<file path="src/rtl/alk_pkg.sv">
// Shared definitions for the ALKC carry flag / divide sequencer.
package alk_pkg;

    // One quotient bit per step of a non-restoring divide.
    localparam int DIV_STEPS = 32;
    localparam int CNT_W     = $clog2(DIV_STEPS);

    // Counter load value: counts DIV_STEPS-1 down to 0, one DIV cycle per value.
    localparam logic [CNT_W-1:0] CNT_LOAD = CNT_W'(DIV_STEPS - 1);

    typedef enum logic [1:0] {
        IDLE  = 2'd0,
        DIV   = 2'd1,
        FIXUP = 2'd2
    } alk_state_e;

endpackage

</file>
<file path="src/rtl/alkdivcnt.sv">
// Remaining-step counter for the divide: loadable, decrementing, holding,
// with asynchronous reset and a synchronous clear.
module alkdivcnt
    import alk_pkg::*;
(
    input  logic             clk,
    input  logic             rst,
    input  logic             clr,
    input  logic             ld,
    input  logic [CNT_W-1:0] ld_val,
    input  logic             dec,
    output logic [CNT_W-1:0] cnt
);

    // Clear beats load beats decrement; decrement saturates at zero.
    always_ff @(posedge clk or posedge rst) begin
        if (rst)
            cnt <= '0;
        else if (clr)
            cnt <= '0;
        else if (ld)
            cnt <= ld_val;
        else if (dec && (cnt != '0))
            cnt <= cnt - CNT_W'(1);
    end

endmodule

</file>
<file path="src/rtl/alkcflg.sv">
// ALKC microarchitectural carry flag and divide-step sequencer.
// IDLE: ALKC may be loaded from the ALU carry. A divide start runs 32 DIV
// cycles (ALKC tracks the carry, carry-invert follows the quotient bit rule),
// then a single FIXUP cycle before returning to IDLE.
module alkcflg
    import alk_pkg::*;
(
    input  logic             clk,
    input  logic             reset_h,
    input  logic             stall_l,
    input  logic             alu_cout_h,
    input  logic             alkc_load_h,
    input  logic             alkc_clear_h,
    input  logic             div_start_h,
    input  logic             div_sign_h,
    output logic             alkc_flag_h,
    output logic             carry_invert_h,
    output logic             alpctl_divdbl_l,
    output logic             div_busy_h,
    output logic             div_last_h,
    output logic [CNT_W-1:0] div_count_h
);

    alk_state_e state, state_nxt;
    logic       alkc_nxt, ci_nxt;
    logic       cnt_clr, cnt_ld, cnt_dec;

    alkdivcnt u_cnt (
        .clk    (clk),
        .rst    (reset_h),
        .clr    (cnt_clr),
        .ld     (cnt_ld),
        .ld_val (CNT_LOAD),
        .dec    (cnt_dec),
        .cnt    (div_count_h)
    );

    // State, ALKC and carry-invert registers.
    always_ff @(posedge clk or posedge reset_h) begin
        if (reset_h) begin
            state          <= IDLE;
            alkc_flag_h    <= 1'b0;
            carry_invert_h <= 1'b0;
        end else begin
            state          <= state_nxt;
            alkc_flag_h    <= alkc_nxt;
            carry_invert_h <= ci_nxt;
        end
    end

    // Next state and flag values; a stall leaves every default (hold) in place.
    always_comb begin
        state_nxt = state;
        alkc_nxt  = alkc_flag_h;
        ci_nxt    = carry_invert_h;
        cnt_clr   = 1'b0;
        cnt_ld    = 1'b0;
        cnt_dec   = 1'b0;
        if (stall_l) begin
            if (alkc_clear_h) begin
                // Clear aborts any divide and wins over start/load.
                state_nxt = IDLE;
                alkc_nxt  = 1'b0;
                ci_nxt    = 1'b0;
                cnt_clr   = 1'b1;
            end else begin
                case (state)
                    IDLE: begin
                        if (div_start_h) begin
                            state_nxt = DIV;
                            ci_nxt    = 1'b1;
                            cnt_ld    = 1'b1;
                        end else if (alkc_load_h) begin
                            alkc_nxt = alu_cout_h;
                        end
                    end
                    DIV: begin
                        alkc_nxt = alu_cout_h;
                        ci_nxt   = ~(alu_cout_h ^ div_sign_h);
                        if (div_count_h == '0)
                            state_nxt = FIXUP;
                        else
                            cnt_dec = 1'b1;
                    end
                    FIXUP: begin
                        alkc_nxt  = alu_cout_h;
                        ci_nxt    = 1'b0;
                        state_nxt = IDLE;
                    end
                    default: state_nxt = IDLE;
                endcase
            end
        end
    end

    // Status outputs decode from state alone.
    assign div_busy_h      = (state != IDLE);
    assign div_last_h      = (state == FIXUP);
    assign alpctl_divdbl_l = (state != DIV);

endmodule

</file>
<file path="config.mk">
export PLATFORM = asap7
export DESIGN_NAME = alkcflg
export DESIGN_NICKNAME = d
export VERILOG_FILES = /design/src/rtl/alk_pkg.sv /design/src/rtl/alkdivcnt.sv /design/src/rtl/alkcflg.sv
export SDC_FILE = /design/constraint.sdc
export NUM_CORES = 1
export LEC_CHECK = 0
export BUFFER_PORTS_ARGS = -buffer_cell BUFx4_ASAP7_75t_R
export CAP_MARGIN = 30
export CORE_MARGIN = 1
export CORE_UTILIZATION = 40
export CORNER = TC
export CTS_CLUSTER_DIAMETER = 8
export DETAILED_ROUTE_END_ITERATION = 10
export PLACE_DENSITY = 0.72
export SLEW_MARGIN = 20
export SYNTH_ARGS = -nofsm -noshare
export SYNTH_HDL_FRONTEND = slang
export SYNTH_HIERARCHICAL = 1
export SYNTH_MINIMUM_KEEP_SIZE = 0
export SYNTH_SLANG_ARGS = --single-unit
</file>
<file path="constraint.sdc">
# times in ps, capacitances in fF
create_clock -name clk -period 330 [get_ports clk]
set_input_delay 0 -clock clk [delete_from_list [all_inputs] [get_ports clk]]
set_output_delay 0 -clock clk [all_outputs]
set_load 2 [all_outputs]
</file>
==> results.rst, run 1 <==
.. list-table::
   :header-rows: 1

   * - Metric
     - Value
   * - Post-Synthesis Cells
     - between 70 and 80
   * - Count of input and output buffers
     - 17
   * - Peak supply drop
     - between 4000 and 5000 µV
   * - Number of max-cap violations
     - 0
   * - Cts repair resizes
     - 0
   * - Number of antenna-violating nets in the routed design
     - 0
   * - Count of clock tree sinks
     - 9
   * - DRT Wirelength
     - 197 µm
   * - Switching power as a share of total power
     - between 30% and 40%
   * - First-pass GRT wire length
     - 342 µm
   * - Top FF cell, synth
     - DFFASRHQNx1
   * - Max Clock Freq
     - around 3300 MHz
   * - Number of post-CTS setup repair buffers
     - 0
   * - Share of the clock period used by the worst path after layout
     - between 90% and 100%
   * - Worst slew pin tran
     - between 50 and 60 ps
   * - Post-route DRC
     - 0
   * - Final critical delay including setup and external delays
     - 300 ps
   * - Deepest clock path buffer count
     - 2
   * - Critical Path RT
     - 362 ps
   * - Worst slew margin
     - 83.9%
   * - Unrepaired setup endpoints after global routing
     - no
   * - Final Hold Violating Endpoints
     - 0
   * - Avg Inst Size Synth
     - between 0.1 and 0.15 µm²
   * - Number of detailed-routing iterations run before antenna repair
     - 2
   * - I/O pin count
     - 18
   * - Number of antenna diodes
     - 0
   * - Switching Power
     - roughly 0.062 mW
   * - Post-detailed-placement cell area
     - about 13 µm²
   * - CP max FO
     - 4
   * - Layout cell share with drive strength beyond 1
     - approximately 48%
   * - Post-synthesis compound-gate area fraction
     - 19.8%
   * - Overall die width
     - roughly 6.8 µm
   * - Vertical die dimension
     - between 6 and 7 µm
   * - Kind of end point of the critical path
     - flip-flop
   * - Internal power
     - approximately 0.10 mW
   * - Dpl cells
     - about 140
   * - Via-per-instance ratio
     - between 5 and 6
   * - Std-Cell Rows
     - 17
   * - Routability congestion estimate
     - between 0.4 and 0.5
   * - Number of hold buffers added after CTS
     - 6
   * - Outcome
     - finished, final reports clean
   * - Final TNS setup
     - 0 ps
   * - Clk pwr share
     - approximately 14%
   * - Overall global routing resource usage
     - 5.47%
   * - Nets@finish
     - between 100 and 150
   * - Post-synthesis sequential element count
     - 9
   * - Relative contribution of sequential cells to total power
     - between 20% and 30%
   * - Number of global-route vias before repair
     - ~840
   * - DPL Wire Length
     - between 150 and 200 µm
   * - H-Tree Depth
     - 1
   * - Final setup violating endpoints
     - 0
   * - Via count
     - 840
   * - Path type of the worst setup path
     - flip-flop to flip-flop
   * - Endpoint arrival time on the critical path
     - between 300 and 400 ps
   * - Core ar.
     - 22.1 µm²
   * - Clock tree from TritonCTS
     - done
   * - Die area
     - between 40 and 50 µm²
   * - Largest net degree at the start of global routing
     - 8
   * - Share of synthesized cell area in full adder, half adder and majority cells
     - 0%
   * - Area grow syn2layout
     - 46.4%
   * - Detail-routed net length per standard cell
     - 1.29 µm
   * - Logic gate share of total power
     - between 50% and 60%
   * - Number of warning messages in the yosys log
     - 33
   * - Number of unique standard cell types used by synthesis
     - 26
   * - Inserted Clock Buffers
     - 3
   * - Post-synthesis simple-gate area fraction
     - a little under a third
   * - Overall overflow remaining after global route
     - 0
   * - Clock Pin Slew Worst Setup and Hold Paths
     - ~18 ps
   * - Initial cell density of the core
     - a little over two fifths
   * - Post-synthesis share of cell area spent on xor and xnor gates
     - under 10%
   * - Buffer cell driving the clock tree root
     - BUFx2
   * - Tightest Hold Check Type
     - input port to asynchronous set/reset pin
   * - Count of non-filler cells in the finished layout
     - approximately 150
   * - Cell area after synthesis
     - approximately 9.4 µm²
   * - Clock latency of the later-clocked register in the worst-skew pair
     - 39 ps
   * - Largest family of logic cells by synthesized area
     - simple AND/OR/NAND/NOR gates
   * - Violation count after the first detailed-routing iteration
     - 4
   * - Max Clock Skew
     - 2.71 ps
   * - Fin area
     - 13.8 µm²
   * - P per Cell Area
     - around 12000 mW/mm²
   * - Proportion of synthesized flip-flops having asynchronous set or reset
     - 100%
   * - Lkg Pwr
     - roughly 11 nW
   * - Final count of pins violating max slew
     - 0
   * - Portion of the post-synthesis area used by sequential elements
     - between 30% and 40%
   * - Category of the worst setup path launch point
     - flip-flop
## critical path, cell delays in order, from the launching register on
cell	delay (ps)
DFFASRHQNx1	66
INVx2	13
OR5x1	52
AND5x1	38
AND3x2	26
OA211x2	35
OR3x1	29
OA211x2	35
## flip-flops by register name, indices dropped and copies added, names as in the netlist
signal          flops
u_cnt/cnt           5
state               2
alkc_flag_h         1
carry_invert_h      1
## cells in the final DEF (no fill, tap or decap), drive strengths merged, types with 3 or more instances in the layout
cell type  netlist  final
BUF              1     33
OAI21            3      3
AND2             3      3
INV             16     16
TIEHI            2     14
NAND2            6      6
NOR2             3      3
AND4             3      3
DFFASRHQN        9      9
OA211            4      4
OR3              4      4
OA21             3      3
AND3             4      4
## Yosys cell counts, types with 3 or more instances
| cell | count | share of area (%) |
|---|---|---|
| OR3x1 | 4 | 3.7 |
| AND2x2 | 3 | 2.8 |
| NAND2x1 | 5 | 4.7 |
| AND4x2 | 3 | 3.7 |
| OA21x2 | 3 | 3.3 |
| INVx1 | 14 | 6.5 |
| DFFASRHQNx1 | 9 | 36 |
| OA211x2 | 4 | 5.0 |
| OAI21x1 | 3 | 3.7 |
| AND3x1 | 3 | 2.8 |
| NOR2x1 | 3 | 2.8 |
## kinds of logic after synthesis
| kind of cell | after synthesis |
|---|---|
| buffers and inverters | 17 |
| xor gates and xnor gates | 2 |
| AOI/OAI and AO/OA | 16 |
| and+or+nand+nor | 29 |
| other | 2 |
| DFF | 9 |
## worst paths after layout
kind,from,slack (ps),depth (start not counted),to
max,u_cnt/cnt[3]$_DFFE_PP0P_,30,7,u_cnt/cnt[2]$_DFFE_PP0P_
min,reset_h,6,4,state[0]$_DFFE_PP0P_
min reg2reg,carry_invert_h$_DFFE_PP0P_,77,2,carry_invert_h$_DFFE_PP0P_
max reg2reg,u_cnt/cnt[3]$_DFFE_PP0P_,30,7,u_cnt/cnt[2]$_DFFE_PP0P_
max in group asynchronous,reset_h,305,4,u_cnt/cnt[2]$_DFFE_PP0P_
min in group clk,alkc_clear_h,15,4,u_cnt/cnt[1]$_DFFE_PP0P_
## layout make-up
| class | count | area [µm²] |
|---|---|---|
| tie cells | 14 | 0.612 |
| well taps | 34 | 0.991 |
| inverters | 16 | 0.729 |
| flip-flops and latches | 9 | 3.41 |
| clock buffers | 4 | 0.292 |
| repair buffers | 29 | 2.70 |
| multi-input cells | 47 | 5.03 |
| fillers | 133 | 8.30 |
## routing by layer
layer	routed length, µm	vias up	share of wire, %	global-route usage [%]
M1	-	331	-	-
M2	69	452	35	10.5
M3	103	42	52	11.6
M4	15	15	7.6	2.57
M5	8	0	4.1	1.93
M6	0	0	0	0
M7	0	-	0	0
## through the flow
step	util [%]	setup WS (ps)	power (mW)	hold WS, ps
finish	62.4	30.4	0.164	5.78
global route	62.4	22.8	0.171	6.43
CTS	62.4	31.7	0.164	5.69
detailed placement	59.1	38.0	0.140	14.4
global placement	59.1	39.8	0.139	14.5
floorplan	-	22.4	0.106	-12.5
## power groups by stage
stage | Combinational [mW] | Sequential [mW] | Clock, mW
2_1_floorplan | 0.0575 | 0.0484 | 0
3_3_place_gp | 0.0946 | 0.0444 | 0
3_5_place_dp | 0.0951 | 0.0447 | 0
4_1_cts | 0.0970 | 0.0440 | 0.0235
5_1_grt | 0.101 | 0.0445 | 0.0251
6_report | 0.0967 | 0.0440 | 0.0232
Power figures use the tool's default switching activity.
==> run 2: changes to the inputs <==
Settings changed: PLACE_DENSITY 0.72 to 0.6, TNS_END_PERCENT from default to 10.
==> run 2 against run 1 <==
Clock power grew 6%. Count of clock-buffer cells in the layout is the same. Cell area is the same. Combinational power grew 0.4%.
==> results.rst, run 2 (synthesis results as in run 1) <==
.. list-table::
   :header-rows: 1

   * - Metric
     - Value
   * - Vertical die dimension
     - 6.85 µm
   * - Worst slew margin
     - between 80% and 90%
   * - Layout cell share with drive strength beyond 1
     - roughly 48%
   * - Overall global routing resource usage
     - 5.73%
   * - Top cell by count, worst path
     - OA211x2
   * - Delay of the slowest critical-path stage
     - roughly 62 ps
   * - Post-route DRC
     - 0
   * - Cell with the largest stage delay on the worst path
     - DFFASRHQNx1
   * - Die area
     - approximately 47 µm²
   * - I/O pin count
     - 18
   * - Switching Power
     - around 0.063 mW
   * - R2r endpoint
     - u_cnt/cnt[2]$_DFFE_PP0P_
   * - Peak supply drop
     - between 3000 and 4000 µV
   * - Path type of the worst setup path
     - flip-flop to flip-flop
   * - Area grow syn2layout
     - 46.4%
   * - Logic gate share of total power
     - around three fifths
   * - Core ar.
     - approximately 22 µm²
   * - First-pass GRT wire length
     - 348 µm
   * - Kind of end point of the critical path
     - flip-flop
   * - Outcome
     - finished, final reports clean
   * - CP max FO
     - 4
   * - Buffer cell driving the clock tree root
     - BUFx2
   * - Internal power
     - about 0.10 mW
   * - Number of max-cap violations
     - 0
   * - Filler Cells Inserted
     - 129
   * - Via count
     - between 800 and 900
   * - Final TNS setup
     - 0 ps
   * - Leading cell types in the layout, fill and taps excluded
     - BUFx4 (17), INVx1 (14), TIEHIx1 (14), BUFx2 (10), DFFASRHQNx1 (9)
   * - Via-per-instance ratio
     - between 5 and 6
   * - Clock Pin Slew Worst Setup and Hold Paths
     - slightly above 20 ps
   * - Max Clock Freq
     - ~3400 MHz
   * - Deepest clock path buffer count
     - 2
   * - DRT Wirelength
     - between 200 and 250 µm
   * - Clock tree from TritonCTS
     - done
   * - Detail-routed net length per standard cell
     - ~1.4 µm
   * - Post-detailed-placement cell area
     - 13.0 µm²
   * - Largest net degree at the start of global routing
     - 8
   * - Overall overflow remaining after global route
     - 0
   * - Total Power Consumption
     - 0.166 mW
   * - Share of the clock period used by the worst path after layout
     - a little under 90%
   * - Endpoint arrival time on the critical path
     - roughly 330 ps
   * - P per Cell Area
     - around 12000 mW/mm²
   * - Critical Path RT
     - between 300 and 400 ps
   * - Category of the worst setup path launch point
     - flip-flop
   * - Inserted Clock Buffers
     - 3
   * - Number of global-route vias before repair
     - 822
   * - Initial cell density of the core
     - between 40% and 50%
   * - Worst reg2reg setup slack
     - around 35 ps
   * - Violation count after the first detailed-routing iteration
     - 5
   * - Clk pwr share
     - between 10 and 15%
   * - Switching power as a share of total power
     - between 30% and 40%
   * - DPL Wire Length
     - roughly 160 µm
   * - Unrepaired setup endpoints after global routing
     - no
   * - Kind of cell adding the most delay to the critical path
     - simple AND/OR/NAND/NOR gates
   * - Number of flip-flops in the largest register
     - 5
   * - Worst slew pin tran
     - about 48 ps
   * - Tightest Hold Check Type
     - input port to asynchronous set/reset pin
   * - Max Clock Skew
     - between 2 and 3 ps
   * - Relative contribution of sequential cells to total power
     - between 20% and 30%
   * - Cells on worst reg2reg path
     - 7
   * - Clock latency of the later-clocked register in the worst-skew pair
     - around 40 ps
   * - Count of clock tree sinks
     - 9
   * - Leading cell type in the layout, fill and taps excluded
     - BUFx4
   * - Std-Cell Rows
     - 17
   * - Hold WS
     - between 1.5 and 2 ps
   * - Path length in cells of the critical path
     - 7
   * - H-Tree Depth
     - 1
   * - Number of antenna-violating nets in the routed design
     - 0
   * - Final Hold Violating Endpoints
     - 0
   * - Overall die width
     - roughly 6.8 µm
   * - Worst-path cell chain
     - INVx1, OR5x1, AND5x1, AND3x2, OA211x2, OR3x1, OA211x2
   * - Number of post-CTS setup repair buffers
     - 0
   * - Final setup violating endpoints
     - 0
   * - Nets@finish
     - 128
   * - Number of antenna diodes
     - 0
   * - Count of input and output buffers
     - 17
   * - Largest registers ranked by flip-flop count
     - u_cnt/cnt x5, state x2
   * - Register containing the most flip-flops in the final layout
     - u_cnt/cnt
   * - Start of the worst register-to-register path
     - u_cnt/cnt[0]$_DFFE_PP0P_
   * - Number of detailed-routing iterations run before antenna repair
     - 2
   * - Final count of pins violating max slew
     - 0
   * - Final critical delay including setup and external delays
     - approximately 290 ps
   * - Post-route core utilization
     - ~62%
   * - Lkg Pwr
     - about 11 nW
   * - Routability congestion estimate
     - about 0.49
   * - Worst path bufs/invs
     - 1
   * - Fin area
     - approximately 14 µm²
run 2: cell counts in the layout (fill, tap and decap cells not counted):
Identical to the previous run, type by type.
run 2: worst register-to-register path: stages (launching register included):
cell,delay [ps]
DFFASRHQNx1,62
INVx1,15
OR5x1,54
AND5x1,38
AND3x2,26
OA211x2,34
OR3x1,28
OA211x2,35
run 2: repair_timing:
item | in CTS | in global routing
gates resized for setup | 0 | 0
endpoints found under the hold margin | 11 | 0
endpoints found under the setup margin | 0 | 0
hold buffers | 6 | 0
run 2: layout make-up:
cell class | instances | area [µm²] | area share (%)
tap | 34 | 0.991 | 7.20
clock buffer | 4 | 0.292 | 2.12
inverter | 16 | 0.729 | 5.30
sequential | 9 | 3.41 | 24.8
tie | 14 | 0.612 | 4.45
timing repair buffer | 29 | 2.70 | 19.6
multi-input combinational | 47 | 5.03 | 36.5
run 2: metrics by stage:
step	cells	worst slack, ps
6_report	153	35.0
5_1_grt	153	28.4
4_1_cts	153	35.4
3_5_place_dp	143	37.5
3_3_place_gp	143	40.1
2_1_floorplan	87	22.4
run 2: per-layer routing:
layer | track usage, % | wire length [µm] | up-vias | part of all wire [%]
M7 | 0 | 0 | - | 0
M5 | 3.42 | 12 | 0 | 5.8
M6 | 0 | 0 | 0 | 0
M4 | 1.72 | 11 | 18 | 5.3
M3 | 11.1 | 103 | 43 | 50
M2 | 11.9 | 80 | 453 | 38
M1 | - | - | 331 | -
run 2: worst max-delay path by stage:
stage,from,endpoint,slack (ps)
3_3_place_gp,u_cnt/cnt[4]$_DFFE_PP0P_,u_cnt/cnt[3]$_DFFE_PP0P_,40
3_5_place_dp,u_cnt/cnt[0]$_DFFE_PP0P_,u_cnt/cnt[2]$_DFFE_PP0P_,37
2_1_floorplan,u_cnt/cnt[0]$_DFFE_PP0P_,u_cnt/cnt[2]$_DFFE_PP0P_,22
4_1_cts,u_cnt/cnt[0]$_DFFE_PP0P_,u_cnt/cnt[2]$_DFFE_PP0P_,35
5_1_grt,u_cnt/cnt[4]$_DFFE_PP0P_,u_cnt/cnt[3]$_DFFE_PP0P_,28
6_report,u_cnt/cnt[0]$_DFFE_PP0P_,u_cnt/cnt[2]$_DFFE_PP0P_,35
run 2: power by group through the flow:
stage / clock [mW] / sequential (mW) / combinational [mW]
6_report: 0.0247 / 0.0438 / 0.0971
3_3_place_gp: 0 / 0.0442 / 0.0952
5_1_grt: 0.0255 / 0.0441 / 0.101
3_5_place_dp: 0 / 0.0444 / 0.0954
2_1_floorplan: 0 / 0.0484 / 0.0575
4_1_cts: 0.0245 / 0.0437 / 0.0974
==> run 3: changes to the inputs <==
Settings changed: CTS_BUF_LIST from default to BUFx16f_ASAP7_75t_R.
==> run 3 against run 2 <==
Maximum frequency increased by 0.44%. Setup slack improved by 1.3 ps. Largest cell class unchanged. Highest routed layer unchanged. Non-clock buffer count decreased by 3. Hold slack got worse by 1.2 ps. Sequential power about the same. Clock skew decreased by 1.8 ps. Combinational power decreased by 1%. Flip-flop and latch count unchanged. Power increased by 33%. Core utilization increased by 2.2 points.
==> results.rst, run 3 (synthesis results as in run 1) <==
.. list-table::
   :header-rows: 1

   * - Metric
     - Value
   * - Outcome
     - finished, final reports clean
   * - Number of flip-flops in the largest register
     - 5
   * - Number of antenna-violating nets in the routed design
     - 0
   * - Fin area
     - roughly 14 µm²
   * - Worst-path cell chain
     - INVx1, OR5x1, AND5x1, AND3x2, OA211x2, OR3x1, OA211x2
   * - Delay of the slowest critical-path stage
     - just under 60 ps
   * - Area grow syn2layout
     - 51.6%
   * - Count of input and output buffers
     - 17
   * - Max Clock Skew
     - about 1.0 ps
   * - Number of antenna diodes
     - 0
   * - Number of post-CTS setup repair buffers
     - 0
   * - Die area
     - between 40 and 50 µm²
   * - Clock latency of the later-clocked register in the worst-skew pair
     - 35 ps
   * - Largest registers ranked by flip-flop count
     - u_cnt/cnt x5, state x2
   * - Clock Pin Slew Worst Setup and Hold Paths
     - 8 ps
   * - Leading cell types in the layout, fill and taps excluded
     - BUFx4 (17), INVx1 (15), TIEHIx1 (14), DFFASRHQNx1 (9), BUFx3 (6)
   * - Final setup violating endpoints
     - 0
   * - Kind of end point of the critical path
     - flip-flop
   * - Count of clock tree sinks
     - 9
   * - Routability congestion estimate
     - 0.487
   * - Endpoint arrival time on the critical path
     - approximately 320 ps
   * - Number of hold buffers added after CTS
     - 3
   * - Largest net degree at the start of global routing
     - 8
   * - Initial cell density of the core
     - a little over two fifths
   * - Tightest Hold Check Type
     - input port to asynchronous set/reset pin
   * - Post-route DRC
     - 0
   * - CP max FO
     - 4
   * - Layout cell share with drive strength beyond 1
     - 45.7%
   * - Register containing the most flip-flops in the final layout
     - u_cnt/cnt
   * - Path type of the worst setup path
     - flip-flop to flip-flop
   * - Core ar.
     - 22.1 µm²
   * - Post-detailed-placement cell area
     - around 13 µm²
   * - DPL Wire Length
     - between 150 and 200 µm
   * - Via count
     - 829
   * - Vertical die dimension
     - between 6 and 7 µm
   * - Cts repair resizes
     - 0
   * - Critical path launch point
     - u_cnt/cnt[0]$_DFFE_PP0P_
   * - Overall global routing resource usage
     - 5.57%
   * - Final Hold Violating Endpoints
     - 0
   * - Max Clock Freq
     - between 3000 and 4000 MHz
   * - H-Tree Depth
     - 1
   * - Peak supply drop
     - 6380 µV
   * - Unrepaired setup endpoints after global routing
     - no
   * - Start of the worst register-to-register path
     - u_cnt/cnt[0]$_DFFE_PP0P_
   * - Share of the clock period used by the worst path after layout
     - 89.0%
   * - Overall die width
     - between 6 and 7 µm
   * - First-pass GRT wire length
     - between 300 and 400 µm
   * - Category of the worst setup path launch point
     - flip-flop
   * - Cells on worst reg2reg path
     - 7
   * - Final count of pins violating max slew
     - 0
   * - Via-per-instance ratio
     - approximately 5.5
   * - Final TNS setup
     - 0 ps
   * - Inserted Clock Buffers
     - 3
   * - Final critical delay including setup and external delays
     - between 200 and 300 ps
   * - Deepest clock path buffer count
     - 2
   * - Nets@finish
     - between 100 and 150
   * - DRT Wirelength
     - around 200 µm
   * - Worst slew pin tran
     - roughly 47 ps
   * - P per Cell Area
     - 15500 mW/mm²
   * - Top cell by count, worst path
     - OA211x2
   * - Overall overflow remaining after global route
     - 0
   * - Std-Cell Rows
     - 17
   * - Number of detailed-routing iterations run before antenna repair
     - 2
   * - Clock tree from TritonCTS
     - done
   * - Detail-routed net length per standard cell
     - approximately 1.3 µm
   * - Critical Path RT
     - 358 ps
   * - Number of max-cap violations
     - 0
   * - Lkg Pwr
     - ~12 nW
   * - Worst slew margin
     - a little under nine tenths
   * - Violation count after the first detailed-routing iteration
     - 17
   * - Number of global-route vias before repair
     - a little over 800
   * - I/O pin count
     - 18
   * - Cell with the largest stage delay on the worst path
     - DFFASRHQNx1
   * - Post-route core utilization
     - about 65%
   * - Buffer cell driving the clock tree root
     - BUFx16f
   * - Leading cell type in the layout, fill and taps excluded
     - BUFx4
run 3: changes by cell type in the layout (fill, tap and decap cells not counted):
cell / before / now
BUFx16f: 0 / 3
INVx1: 14 / 15
BUFx2: 10 / 3
run 3: final timing paths:
check / to / slack (ps)
setup / recovery: u_cnt/cnt[2]$_DFFE_PP0P_ / 36
hold / removal: u_cnt/cnt[2]$_DFFE_PP0P_ / 0.7
setup reg to reg: u_cnt/cnt[2]$_DFFE_PP0P_ / 36
hold reg to reg: state[1]$_DFFE_PP0P_ / 65
max in group asynchronous: state[0]$_DFFE_PP0P_ / 304
min in group clk: state[1]$_DFFE_PP0P_ / 4
run 3: layout make-up:
class	count	area [µm²]
clock buffer	3	0.962
clock inverter	1	0.0437
fill	127	7.80
inverter	16	0.729
multi-input combinational	47	5.03
sequential	9	3.41
tap	34	0.991
tie	14	0.612
timing repair buffer	26	2.48
run 3: critical path: cells and delay by family (launching register included):
kind / cells / cell delay, ps
AO/OA/AOI/OAI: 2 / 69
buffers and inverters: 1 / 15
flip-flops: 1 / 58
AND/OR/NAND/NOR: 4 / 145
run 3: stage by stage:
stage / hold slack (ps) / power [mW] / std cells / setup slack, ps
after floorplan: -12.5 / 0.106 / 87 / 22.4
after detailed placement: 14.3 / 0.140 / 143 / 37.5
final: 0.708 / 0.221 / 150 / 36.3
after CTS: 1.17 / 0.222 / 150 / 37.1
after global placement: 14.4 / 0.139 / 143 / 40.1
after global routing: 2.19 / 0.227 / 150 / 30.8
run 3: power by group:
part / internal (mW) / switching, mW / leakage, nW
sequential: 0.0374 / 0.00674 / 1.39
combinational: 0.0520 / 0.0441 / 9.13
clock: 0.0632 / 0.0172 / 1.56
run 3: metal layers:
layer	GRT usage, %	vias to the layer above	wire length [µm]
M7	0	-	0
M6	0	0	0
M5	2.80	0	11
M4	1.72	20	13
M3	10.7	49	99
M2	12.0	435	75
M1	-	325	-
